### src/rtl/clk_meter_pkg.sv
// Shared types and defaults for the clock period meter.
package clk_meter_pkg;

  localparam int CNT_W_DEF       = 8;
  localparam int SYNC_STAGES_DEF = 2;
  localparam int LOCK_CNT_DEF    = 2;

  typedef enum logic [1:0] {
    ST_IDLE      = 2'd0,
    ST_WAIT_RISE = 2'd1,
    ST_MEAS_HIGH = 2'd2,
    ST_MEAS_LOW  = 2'd3
  } meter_state_t;

  // All-ones value of a phase counter of width w. A counter that reaches this
  // value is treated as saturated.
  function automatic int cnt_sat(input int w);
    return (1 << w) - 1;
  endfunction

endpackage

### src/rtl/sync_edge_det.sv
// Multi-flop synchronizer for a slow asynchronous input, with one-cycle
// rise/fall pulses derived from the synchronized level.
module sync_edge_det #(
  parameter int STAGES = 2
) (
  input  logic clk_i,
  input  logic rst,
  input  logic d,
  output logic s,
  output logic rise,
  output logic fall
);

  logic [STAGES-1:0] sync_q;
  logic              prev_s;

  // Shift the raw input through the synchronizer chain and keep the last
  // synchronized value for edge detection.
  always_ff @(posedge clk_i) begin
    if (rst) begin
      sync_q <= '0;
      prev_s <= 1'b0;
    end else begin
      sync_q <= {sync_q[STAGES-2:0], d};
      prev_s <= sync_q[STAGES-1];
    end
  end

  assign s    = sync_q[STAGES-1];
  assign rise = s & ~prev_s;
  assign fall = ~s & prev_s;

endmodule

### src/rtl/clk_period_meter.sv
// Measures high/low/period lengths of a slow signal in clk_i cycles and
// reports lock once consecutive periods match.
//
//   state        | meaning
//   -------------+-----------------------------------------------------------
//   ST_IDLE      | disabled; counters, match count and overflow cleared
//   ST_WAIT_RISE | armed; waiting for a rising edge to start a clean period
//   ST_MEAS_HIGH | counting the high phase
//   ST_MEAS_LOW  | counting the low phase; next rise closes and reports period
module clk_period_meter
  import clk_meter_pkg::*;
#(
  parameter int CNT_W       = CNT_W_DEF,
  parameter int SYNC_STAGES = SYNC_STAGES_DEF,
  parameter int LOCK_CNT    = LOCK_CNT_DEF
) (
  input  logic             clk_i,
  input  logic             rst,
  input  logic             sig_i,
  input  logic             meas_en,
  output logic [CNT_W-1:0] high_o,
  output logic [CNT_W-1:0] low_o,
  output logic [CNT_W:0]   period_o,
  output logic             valid_o,
  output logic             lock_o,
  output logic             overflow_o
);

  localparam int               MC_W     = $clog2(LOCK_CNT);
  localparam logic [MC_W-1:0]  MC_MAX   = MC_W'(LOCK_CNT - 1);
  localparam logic [CNT_W-1:0] CNT_MAX  = CNT_W'(cnt_sat(CNT_W));
  localparam logic [CNT_W-1:0] CNT_ONE  = CNT_W'(1);

  logic s, rise, fall;

  meter_state_t     state, state_n;
  logic [CNT_W-1:0] cnt, cnt_n, cnt_inc;
  logic [CNT_W-1:0] hi_cap, hi_cap_n;
  logic [CNT_W-1:0] high_n, low_n;
  logic [CNT_W:0]   period_n, period_new;
  logic             valid_n, lock_n, ovf_n;
  logic [MC_W-1:0]  mc, mc_n;
  logic             first_v, first_n;
  logic             ovf_hit;

  sync_edge_det #(
    .STAGES(SYNC_STAGES)
  ) u_sync (
    .clk_i(clk_i),
    .rst  (rst),
    .d    (sig_i),
    .s    (s),
    .rise (rise),
    .fall (fall)
  );

  // State, counters and registered outputs.
  always_ff @(posedge clk_i) begin
    if (rst) begin
      state      <= ST_IDLE;
      cnt        <= '0;
      hi_cap     <= '0;
      high_o     <= '0;
      low_o      <= '0;
      period_o   <= '0;
      valid_o    <= 1'b0;
      lock_o     <= 1'b0;
      overflow_o <= 1'b0;
      mc         <= '0;
      first_v    <= 1'b0;
    end else begin
      state      <= state_n;
      cnt        <= cnt_n;
      hi_cap     <= hi_cap_n;
      high_o     <= high_n;
      low_o      <= low_n;
      period_o   <= period_n;
      valid_o    <= valid_n;
      lock_o     <= lock_n;
      overflow_o <= ovf_n;
      mc         <= mc_n;
      first_v    <= first_n;
    end
  end

  // Next-state, phase counting, period reporting and lock tracking.
  always_comb begin
    state_n    = state;
    cnt_n      = cnt;
    hi_cap_n   = hi_cap;
    high_n     = high_o;
    low_n      = low_o;
    period_n   = period_o;
    valid_n    = 1'b0;
    lock_n     = lock_o;
    ovf_n      = overflow_o;
    mc_n       = mc;
    first_n    = first_v;
    ovf_hit    = 1'b0;
    cnt_inc    = cnt + 1'b1;
    period_new = {1'b0, hi_cap} + {1'b0, cnt};

    if (!meas_en) begin
      state_n = ST_IDLE;
      cnt_n   = '0;
      mc_n    = '0;
      lock_n  = 1'b0;
      ovf_n   = 1'b0;
    end else begin
      case (state)
        ST_IDLE: begin
          cnt_n   = '0;
          mc_n    = '0;
          lock_n  = 1'b0;
          ovf_n   = 1'b0;
          first_n = 1'b1;
          state_n = ST_WAIT_RISE;
        end
        ST_WAIT_RISE: begin
          if (rise) begin
            cnt_n   = CNT_ONE;
            state_n = ST_MEAS_HIGH;
          end
        end
        ST_MEAS_HIGH: begin
          if (fall) begin
            hi_cap_n = cnt;
            cnt_n    = CNT_ONE;
            state_n  = ST_MEAS_LOW;
          end else if (s) begin
            if (cnt_inc == CNT_MAX) ovf_hit = 1'b1;
            else                    cnt_n   = cnt_inc;
          end
        end
        ST_MEAS_LOW: begin
          if (rise) begin
            valid_n  = 1'b1;
            high_n   = hi_cap;
            low_n    = cnt;
            period_n = period_new;
            cnt_n    = CNT_ONE;
            state_n  = ST_MEAS_HIGH;
            first_n  = 1'b0;
            // The first report after arming has nothing valid to compare to.
            if (!first_v && (period_new == period_o))
              mc_n = (mc == MC_MAX) ? mc : mc + 1'b1;
            else
              mc_n = '0;
            lock_n = (mc_n == MC_MAX);
          end else if (!s) begin
            if (cnt_inc == CNT_MAX) ovf_hit = 1'b1;
            else                    cnt_n   = cnt_inc;
          end
        end
        default: state_n = ST_IDLE;
      endcase

      // A saturated phase abandons the period and re-arms on the next rise.
      if (ovf_hit) begin
        ovf_n   = 1'b1;
        lock_n  = 1'b0;
        mc_n    = '0;
        cnt_n   = '0;
        first_n = 1'b1;
        state_n = ST_WAIT_RISE;
      end
    end
  end

endmodule

### config.mk
export PLATFORM = asap7
export DESIGN_NAME = clk_period_meter
export DESIGN_NICKNAME = d
export VERILOG_FILES = /design/src/rtl/clk_meter_pkg.sv /design/src/rtl/sync_edge_det.sv /design/src/rtl/clk_period_meter.sv
export SDC_FILE = /design/constraint.sdc
export NUM_CORES = 1
export LEC_CHECK = 0
export BUFFER_PORTS_ARGS = -buffer_cell BUFx3_ASAP7_75t_R
export CAP_MARGIN = 5
export CORE_ASPECT_RATIO = 1.25
export CORE_MARGIN = 1.2
export CORE_UTILIZATION = 30
export CORNER = BC
export DETAILED_ROUTE_END_ITERATION = 7
export GPL_TIMING_DRIVEN = 0
export PLACE_DENSITY_LB_ADDON = 0.2
export SETUP_SLACK_MARGIN = 10.0
export SYNTH_ARGS = -nofsm -noshare
export SYNTH_HDL_FRONTEND = slang
export SYNTH_HIERARCHICAL = 1
export SYNTH_MINIMUM_KEEP_SIZE = 0
export SYNTH_SLANG_ARGS = --single-unit
export TNS_END_PERCENT = 100
### constraint.sdc
# times in ps, capacitances in fF
create_clock -name clk_i -period 435 [get_ports clk_i]
set_clock_uncertainty 20 [all_clocks]
set_input_delay 87 -clock clk_i [delete_from_list [all_inputs] [get_ports clk_i]]
set_output_delay 87 -clock clk_i [all_outputs]
set_load 5 [all_outputs]
* Word level (Yosys, flattened, before mapping) *
Index checks and enable logic that the tools add are counted.

word-level totals
  register bits after elaboration = 50
  input port bits = 4
  output and inout port bits = 28
  logic and storage cells = 81

cells by class
  add/subtract/negate cells = 3
  eq/ne operators = 14
  muxes and demuxes = 28
  bitwise gates (word level) = 6
  reduce and logical (&&, ||, !) cells = 17

operator list
  cell                   number
  $mux W8                6
  $pmux W8 S4            1
  $mux W1                15
  $reduce_and A3 Y1      4
  $add A8 B8 Y9          1
  $eq A9 B9 Y1           1
  $ne A3 B3 Y1 const B   3
  $add A8 B1 Y8 const B  1
  $eq A8 B8 Y1 const B   1
  $ne A2 B2 Y1 const B   3
  $pmux W1 S2            3
  $pmux W2 S3            1
  $reduce_and A2 Y1      3
  $reduce_or A3 Y1       2
  $eq A2 B2 Y1 const B   2
  $mux W2                2
  $not A1 Y1             4
  $reduce_bool A2 Y1     2
  $reduce_or A2 Y1       2
  $ne A3 B1 Y1 const B   1
  $ne A3 B2 Y1 const B   1
  $reduce_bool A3 Y1     1
  $and A1 B1 Y1          2
  $eq A2 B1 Y1 const B   1
  5 further kinds        5

* Longest topological paths before layout *
Gate-level depths: netlist of run 1.

  depth in word-level cells = 9
  mapped depth = 10
  mapped depth without buffers = 9

* Cells and area by module *
The synthesis of run 1 kept the hierarchy.

modules (own cells, without submodules)
  module            times used  cells an instance  area each (µm²)  sequential area each (µm²)
  clk_period_meter  1           299                38.331           13.705
  sync_edge_det     1           10                 1.502            0.875

* Worst setup path after synthesis of run 1 *
Ideal clock, no wire load.

  path type = register to register
  start point = register cnt[1]
  end point = register mc
  library setup time = 15.0 ps
  data arrival time = 244.2 ps
  data required time = 400.0 ps
  setup slack = 155.7 ps
  cell stages (with the launch flop) = 10
  buffers on the path = 0
  period minus slack after synthesis = 279.3 ps
  cells stage by stage = DFFHQNx1 > INVx1 > FAx1 > MAJx2 > MAJx2 > XOR2x2 > XNOR2x2 > OA211x2 > AND5x1 > OA21x2

on the way
  word-level cells in the longest chain between the ends = 8
  elaborated cells on any way between the ends = 16
  those cells by class = add/sub (2); eq/ne (2); mux (10); reduce/logical (2)

RTL lines
  what                        line                                              RTL
  from (decl)                 clk_period_meter.sv:37                            logic [CNT_W-1:0] cnt, cnt_n, cnt_inc;
  from (signal assigned)      clk_period_meter.sv:73                            cnt <= cnt_n;
  $add A8 B1 Y8               clk_period_meter.sv:100                           cnt_inc = cnt + 1'b1;
  $eq A8 B8 Y1                clk_period_meter.sv:131, clk_period_meter.sv:151
  $mux W1                     clk_period_meter.sv:131, clk_period_meter.sv:151
  $mux W1 (on tied branches)  clk_period_meter.sv:150, clk_period_meter.sv:130
  $mux W1 (on tied branches)  clk_period_meter.sv:136, clk_period_meter.sv:126
  $pmux W1 S2                 clk_period_meter.sv:110                           case (state)
  $mux W1                     clk_period_meter.sv:103                           if (!meas_en) begin
  $reduce_or A3 Y1 (no line)  -
  to (signal assigned)        clk_period_meter.sv:81                            mc <= mc_n;
  to (decl)                   clk_period_meter.sv:42                            logic [MC_W-1:0] mc, mc_n;

Parallel ways exist; a longest one is shown, timed or not. The select of a mux whose other input is x is not followed.
A chain may end at the register's enable or synchronous reset.

* Final worst setup path of run 1 *
Ends and elaborated chain as after synthesis.

==> results of run 1 <==
[cell type report]
type | count | area (um2)
fillers | 624 | 83.7
flip-flops and latches | 50 | 14.6
inverters | 47 | 2.10
multi-input cells | 190 | 21.2
well taps | 94 | 2.74
clock buffers | 8 | 1.30
repair buffers | 30 | 2.62
plain buffers | 22 | 1.95
[flip-flops by register name, summed over array words and instances, names as in the netlist, 2 cells and up]
name / flops
cnt: 8
hi_cap: 8
high_o: 8
low_o: 8
period_o: 9
state: 2
u_sync/sync_q: 2
[power groups by stage]
stage | clock, uW | combinational, uW | sequential [uW]
after global placement | 0 | 12.8 | 181
after detailed placement | 0 | 12.8 | 181
after global routing | 146 | 13.5 | 174
after CTS | 142 | 12.9 | 174
after floorplan | 0 | 10.4 | 181
final | 139 | 12.7 | 174
[worst max-delay path by stage]
| stage | to | slack, ps |
|---|---|---|
| global placement | mc | 136 |
| global route | mc | 134 |
| CTS | mc | 141 |
| detailed placement | mc | 138 |
| floorplan | mc | 156 |
| finish | mc | 142 |
[kinds of logic (layout without fill, tap and decap cells)]
family | after synthesis | after routing | share of synthesized area, %
flip-flops | 50 | 50 | 36.6
buffers and inverters | 69 | 107 | 10.2
adder cells (fa/ha/maj) | 5 | 5 | 1.83
XOR/XNOR | 25 | 25 | 10.1
AO/OA/AOI/OAI | 71 | 71 | 20.9
AND/OR/NAND/NOR | 89 | 89 | 20.4
[metal layers]
layer / routed length (um) / track usage, % / part of all wire, % / vias up
M4: 32 / 1.26 / 4.2 / 24
M6: 0 / 0 / 0 / 0
M2: 303 / 10.0 / 40 / 1406
M7: 0 / 0 / 0 / -
M3: 405 / 10.8 / 53 / 82
M1: - / - / - / 1090
M5: 21 / 1.52 / 2.8 / 0
[per-stage QoR]
stage	instances	util, %	total power (uW)	cell area, um2
after detailed placement	433	34.7	194	45.2
after global placement	433	34.7	194	45.2
after global routing	441	35.7	333	46.5
after floorplan	309	-	191	39.8
final	441	35.7	326	46.5
after CTS	441	35.7	328	46.5
[worst reg2reg max path: stages, from the launching register on]
cell and delay, ps:
DFFHQNx1 57, INVx1 25, FAx1 23, MAJx2 27, MAJx2 21, XOR2x2 27
XNOR2x2 22, OA211x2 19, AND5x1 32, OA21x2 17
[cell usage in the layout, fill, tap and decap left out, drive strengths merged, types with 3 or more instances in the layout]
cell type / instances
BUF: 60
DFFHQN: 50
INV: 47
OA211: 37
NAND2: 35
XNOR2: 23
OA21: 13
AND2: 13
NOR2: 10
AND3: 8
OR4: 8
OR2: 6
AO21: 6
OR3: 5
OA22: 4
MAJ: 4
AO22: 3
==> metrics.md, run 1 <==
| Metric | Value |
|---|---|
| LEAKAGE | `about 0.034 uW` |
| Clock buffer depth | `2` |
| Crit path kind | `reg2reg` |
| Remaining DRCs | `0` |
| First-pass GRT wire length | `between 1000 and 1500 um` |
| Net Sw Frac | `20.9%` |
| Die Ht | `15.3 um` |
| Syn_nets | `between 300 and 400` |
| RePlAce Congestion | `roughly 0.54` |
| Post-synth cell types | `35` |
| Num rows | `47` |
| Crit. path cell count | `9` |
| Required time worst endpoint | `around 450 ps` |
| Hold path start | `u_sync/sync_q[0]` |
| GRT Overall Usage | `4.90%` |
| Maximum vdd drop | `between 2 and 2.5 mV` |
| Post-Route Hold Slack | `13.4 ps` |
| Grt ovf | `0` |
| Post-DP HPWL | `about 600 um` |
| Via density per instance | `roughly 5.9` |
| Top-area cell type share of the netlist area | `36.6%` |
| FFs w/ async S/R, synth | `0%` |
| Total CTS buffers | `5` |
| DR pass1 iterations | `4` |
| FF+latch count, synth | `50` |
| Layout net count | `around 350` |
| Sequential share of power | `53.4%` |
| Ant diodes | `0` |
| Top-count cell post-synth | `DFFHQNx1` |
| Sequential share of the synthesized area | `roughly 37%` |
| Post-CTS setup buffer count | `0` |
| FF-to-FF End | `mc` |
| DR WL/cell | `between 1.5 and 2 um` |
| Max-cap viol count | `0` |
| Synthesized area | `about 40 um2` |
| WHS Endpoint | `u_sync/sync_q[1]` |
| Tmin final | `293 ps` |
| Crit path buffers/inverters | `1` |
| Max-slew violations | `0` |
| CP Cell Sequence | `INVx1, FAx1, MAJx2, MAJx2, XOR2x2, XNOR2x2, OA211x2, AND5x1, OA21x2` |
| Reg2reg setup slack | `roughly 140 ps` |
| Clock share of power | `~43%` |
| Reg2Reg Depth | `9` |
| Root buf cell | `BUFx4` |
| Clk Latency, worst-skew pair | `45 ps` |
| Post-cts gate resize count | `0` |
| Worst path slowest cell | `DFFHQNx1` |
| Die width | `12.7 um` |
| CTS clk-pin slew, worst paths | `between 20 and 25 ps` |
| Setup TNS | `0 ps` |
| Die area | `roughly 190 um2` |
| CTS tree | `done` |
| Area grow syn2layout | `16.7%` |
| Routed WL | `763 um` |
| Pre-CTS WS | `between 100 and 150 ps` |
| CP delay by family, top | `adder cells` |
| Area contributors post-synth | `DFFHQNx1, OA211x2, XNOR2x2, NAND2x1, INVx1` |
| R2R Path Start | `cnt[1]` |
| Via count of the first global-routing pass | `between 2k and 3k` |
| Fin crit share | `67.5%` |
| Worst-Margin Slew | `about 53 ps` |
| Combinational share of power | `slightly below 4%` |
| CP Capture Type | `flop` |
| Hold Path Depth | `1` |
| Internal power | `between 200 and 300 uW` |
| Worst path max stage delay | `~57 ps` |
| Cell taking the most area after synthesis | `DFFHQNx1` |
| Final Hold Viols | `0` |
| Psw | `just under 70 uW` |
| Core area | `approximately 130 um2` |
| # clock sinks | `50` |
| Io pins | `32` |
| CP Launch Type | `flop` |
| Detailed-route via count | `between 2k and 3k` |
| Status | `finished clean` |
| Crit path max fanout | `8` |
| Final WS setup | `about 140 ps` |
| Gate Count Post-Synth | `just over 300` |
| HP Class | `reg2reg` |
| DR iter-0 viols | `72` |
| Setup-failing EPs final | `0` |
| Data arrival, critical path | `311 ps` |
| Max_slew headroom | `between 80 and 90%` |
| Synth Warn # | `33` |
| Setup crit start | `cnt[1]` |
| Mean Syn Cell Area | `between 0.1 and 0.15 um2` |
| Most common flop cell mapped by yosys | `DFFHQNx1` |
| Fmax | `around 3.4 GHz` |
| Share of layout cells above drive strength 1 | `between 40% and 50%` |
| Initial core utilization | `a little under a third` |
| Post-synth top cells | `DFFHQNx1, INVx1, OA211x2` |
| Htree depth | `2` |
| Unrepaired setup endpoints after global routing | `no` |
| P per Cell Area | `roughly 7000 mW/mm2` |
| CP most frequent cell | `MAJx2` |
| PortBufs | `30` |
| Hold_buf cts | `0` |
| Largest net degree at the start of global routing | `16` |
| Antenna-violating nets left | `0` |
Power figures use the tool's default switching activity.
==> inputs of run 2 (changes only) <==
--- a/config.mk
+++ b/config.mk
@@ -5,6 +5,7 @@
 export SDC_FILE = /design/constraint.sdc
 export NUM_CORES = 1
 export LEC_CHECK = 0
+export ABC_AREA = 1
 export BUFFER_PORTS_ARGS = -buffer_cell BUFx3_ASAP7_75t_R
 export CAP_MARGIN = 5
 export CORE_ASPECT_RATIO = 1.25
==> constraint.sdc (replaced) <==
# times in ps, capacitances in fF
create_clock -name clk_i -period 255 [get_ports clk_i]
set_clock_uncertainty 20 [all_clocks]
set_input_delay 51 -clock clk_i [delete_from_list [all_inputs] [get_ports clk_i]]
set_output_delay 51 -clock clk_i [all_outputs]
set_load 5 [all_outputs]
==> metrics.md, run 2 <==
| Metric | Value |
|---|---|
| Status | `complete, but fails checks` |
| Failing checks | `setup timing` |
| Final Hold Viols | `0 (unchanged)` |
| Crit path max fanout | `3 (-5)` |
| Crit path kind | `reg2reg` |
| Most flop-heavy register | `period_o` |
| Final WS setup | `-6.34 ps (-148 ps)` |
| CTS tree | `done` |
| Hold path start | `rst` |
| Io pins | `32 (unchanged)` |
| First-pass GRT wire length | `1510 um (+24%)` |
| Reg2reg setup slack | `-6 ps (-148 ps)` |
| Clk Latency, worst-skew pair | `45 ps (about the same)` |
| LEAKAGE | `0.0408 uW (+20%)` |
| Htree depth | `2 (unchanged)` |
| Final instance area | `54.9 um2 (+18%)` |
| FFs w/ async S/R, synth | `0% (unchanged)` |
| Tmin final | `261 ps (-32.1 ps)` |
| Die Ht | `16.2 um (+6.1%)` |
| Post-synth top cells | `INVx1, DFFHQNx1, NAND2x1` |
| Area contributors post-synth | `DFFHQNx1, OA21x2, NAND2x1, NOR2x1, INVx1` |
| CTS clk-pin slew, worst paths | `23 ps (about the same)` |
| Detailed-routed wire length on M4 | `35 um (+9.4%)` |
| Reg2Reg Depth | `14 (+5)` |
| Via count of the first global-routing pass | `3,082 (+23%)` |
| Fill cells | `753 (+21%)` |
| Commonest cells after routing, fill and taps aside | `INVx1, BUFx3, DFFHQNx1` |
| # clock sinks | `50 (unchanged)` |
| Hold Path Depth | `3 (+2)` |
| Cell taking the most area after synthesis | `DFFHQNx1` |
| Ant diodes | `0 (unchanged)` |
| DR pass1 iterations | `3 (-1)` |
| Sequential share of the synthesized area | `31.8% (-4.8 points)` |
| Fin crit share | `102% (+35 points)` |
| Most common flop cell mapped by yosys | `DFFHQNx1` |
| M3 wire length | `523 um (+29%)` |
| Routed WL | `927 um (+21%)` |
| Post-synth cell types | `31 (-11%)` |
| Max-slew violations | `0 (unchanged)` |
| GRT Overall Usage | `5.44% (+0.54 points)` |
| CP most frequent cell | `NAND2x1` |
| Setup-failing EPs final | `1 (+1)` |
| Detailed-route via count | `3,140 (+21%)` |
| Mean Syn Cell Area | `0.119 um2 (-7.5%)` |
| DR WL/cell | `1.70 um (-1.5%)` |
| Max_slew headroom | `86.1% (+2.6 points)` |
| P per Cell Area | `10,300 mW/mm2 (+47%)` |
| Placement Cell Area | `51.6 um2 (+14%)` |
| Setup crit start | `cnt[0]` |
| Layout net count | `448 (+28%)` |
| PortBufs | `31 (+3.3%)` |
| Post-DP HPWL | `728 um (+22%)` |
| Grt ovf | `0 (unchanged)` |
| Num rows | `50 (+6.4%)` |
| DR iter-0 viols | `21 (-71%)` |
| Root buf cell | `BUFx4` |
| Placed cell count | `515 (+19%)` |
| RePlAce Congestion | `0.522 (-3.8%)` |
| Max-cap viol count | `0 (unchanged)` |
| HP Class | `in2reg` |
| Total CTS buffers | `5 (unchanged)` |
| Synth Warn # | `33 (unchanged)` |
| Antenna-violating nets left | `0 (unchanged)` |
| Core area | `148 um2 (+14%)` |
| Remaining DRCs | `0 (unchanged)` |
| Area grow syn2layout | `19.9%` |
| Worst-Margin Slew | `44.5 ps (-8.31 ps)` |
| Share of layout cells above drive strength 1 | `41.0% (-6.0 points)` |
| Max reg flops | `9 (unchanged)` |
| Largest net degree at the start of global routing | `16 (unchanged)` |
| FF+latch count, synth | `50 (unchanged)` |
| Data arrival, critical path | `280 ps (-31 ps)` |
| Most common cell after layout, fill and taps aside | `INVx1` |
| R2R Path Start | `cnt[0]` |
| Worst path max stage delay | `44 ps (-12 ps)` |
| Via density per instance | `5.77 (-2.2%)` |
| Worst path slowest cell | `DFFHQNx1` |
| Die area | `218 um2 (+12%)` |
| CP Launch Type | `flop` |
| Gate Count Post-Synth | `384 (+24%)` |
| Clock buffer depth | `2 (unchanged)` |
| Initial core utilization | `31.0% (+0.36 points)` |
| Top-area cell type share of the netlist area | `31.8% (-4.8 points)` |
| Unrepaired setup endpoints after global routing | `yes` |
| CP Capture Type | `flop` |
| Required time worst endpoint | `274 ps (-179 ps)` |
| Non-Filler Instances | `544 (+23%)` |
| CP Cell Sequence | `BUFx6f, NOR2x2, FAx1, BUFx3, XOR2x2, NOR2x1, NAND2x1, NOR2x1, OAI21x1, AOI21x1, NAND2x1, NOR3x1, NAND2x1, AOI21x1` |
| Synthesized area | `45.8 um2 (+15%)` |
| Syn_nets | `389 (+24%)` |
| Top-count cell post-synth | `INVx1` |
| Die width | `13.5 um (+5.9%)` |
| Fmax | `3.83 GHz (+12%)` |
| M2 wire length | `343 um (+13%)` |
| Maximum vdd drop | `4.24 mV (+81%)` |
## run 2: cell type report
class / count / area (um2) / share of cell area, %
Multi-Input combinational cell: 247 / 26.6 / 48.5
Sequential cell: 50 / 14.6 / 26.6
Timing Repair Buffer: 52 / 4.62 / 8.41
Inverter: 67 / 3.05 / 5.55
Tap cell: 100 / 2.92 / 5.31
Buffer: 20 / 1.81 / 3.29
Clock buffer: 8 / 1.30 / 2.36
## run 2: layer usage
layer  share of wire (%)  global-route usage [%]
M3                    56                    12.7
M7                     0                       0
M6                     0                       0
M4                   3.8                    1.20
M5                   2.8                    1.35
M2                    37                    10.7
## run 2: worst paths after layout
kind	to
worst max register to register	mc
worst max-delay path	mc
worst min-delay path	u_sync/prev_s
worst min register to register	u_sync/sync_q[1]
## run 2: cells by family (layout without fill, tap and decap cells)
kind of cell / after synthesis / count (layout) / share of synthesized area, %
compound gates: 115 / 115 / 27.1
xor+xnor: 20 / 20 / 7.00
fa+ha+maj: 1 / 1 / 0.446
buf+inv: 87 / 147 / 10.3
flops: 50 / 50 / 31.8
simple gates: 111 / 111 / 23.3
## run 2: timing repair
item	in CTS	in global routing
hold buffers	3	0
setup endpoints to repair	8	10
setup buffers	15	3
endpoints found under the hold margin	3	0
resized for setup	2	5
pin swaps	13	4
## run 2: per-stage QoR
step           hold slack [ps]  setup WS (ps)  setup TNS [ps]  utilization [%]  total power [uW]
2_1_floorplan             13.7          -12.5           -12.5                -               331
3_3_place_gp              14.5          -38.5           -90.5             34.9               337
3_5_place_dp              15.0          -38.2           -91.8             34.9               337
4_1_cts                   5.76          -10.2           -10.2             36.9               572
5_1_grt                   7.01          -18.1           -20.6             37.1               579
6_report                  6.71          -6.34           -6.34             37.1               566
## run 2: worst max-delay path, delay by kind of cell (launching register included)
kind | cells | cell delay [ps]
xor+xnor | 1 | 19
buf+inv | 2 | 34
flops | 1 | 44
simple gates | 7 | 66
compound gates | 3 | 32
fa+ha+maj | 1 | 40
## run 2: report_power, final
group / internal, uW / total, uW / switching (uW)
Combinational: 13.5 / 31.4 / 17.8
Clock: 135 / 238 / 103
Sequential: 295 / 297 / 1.74
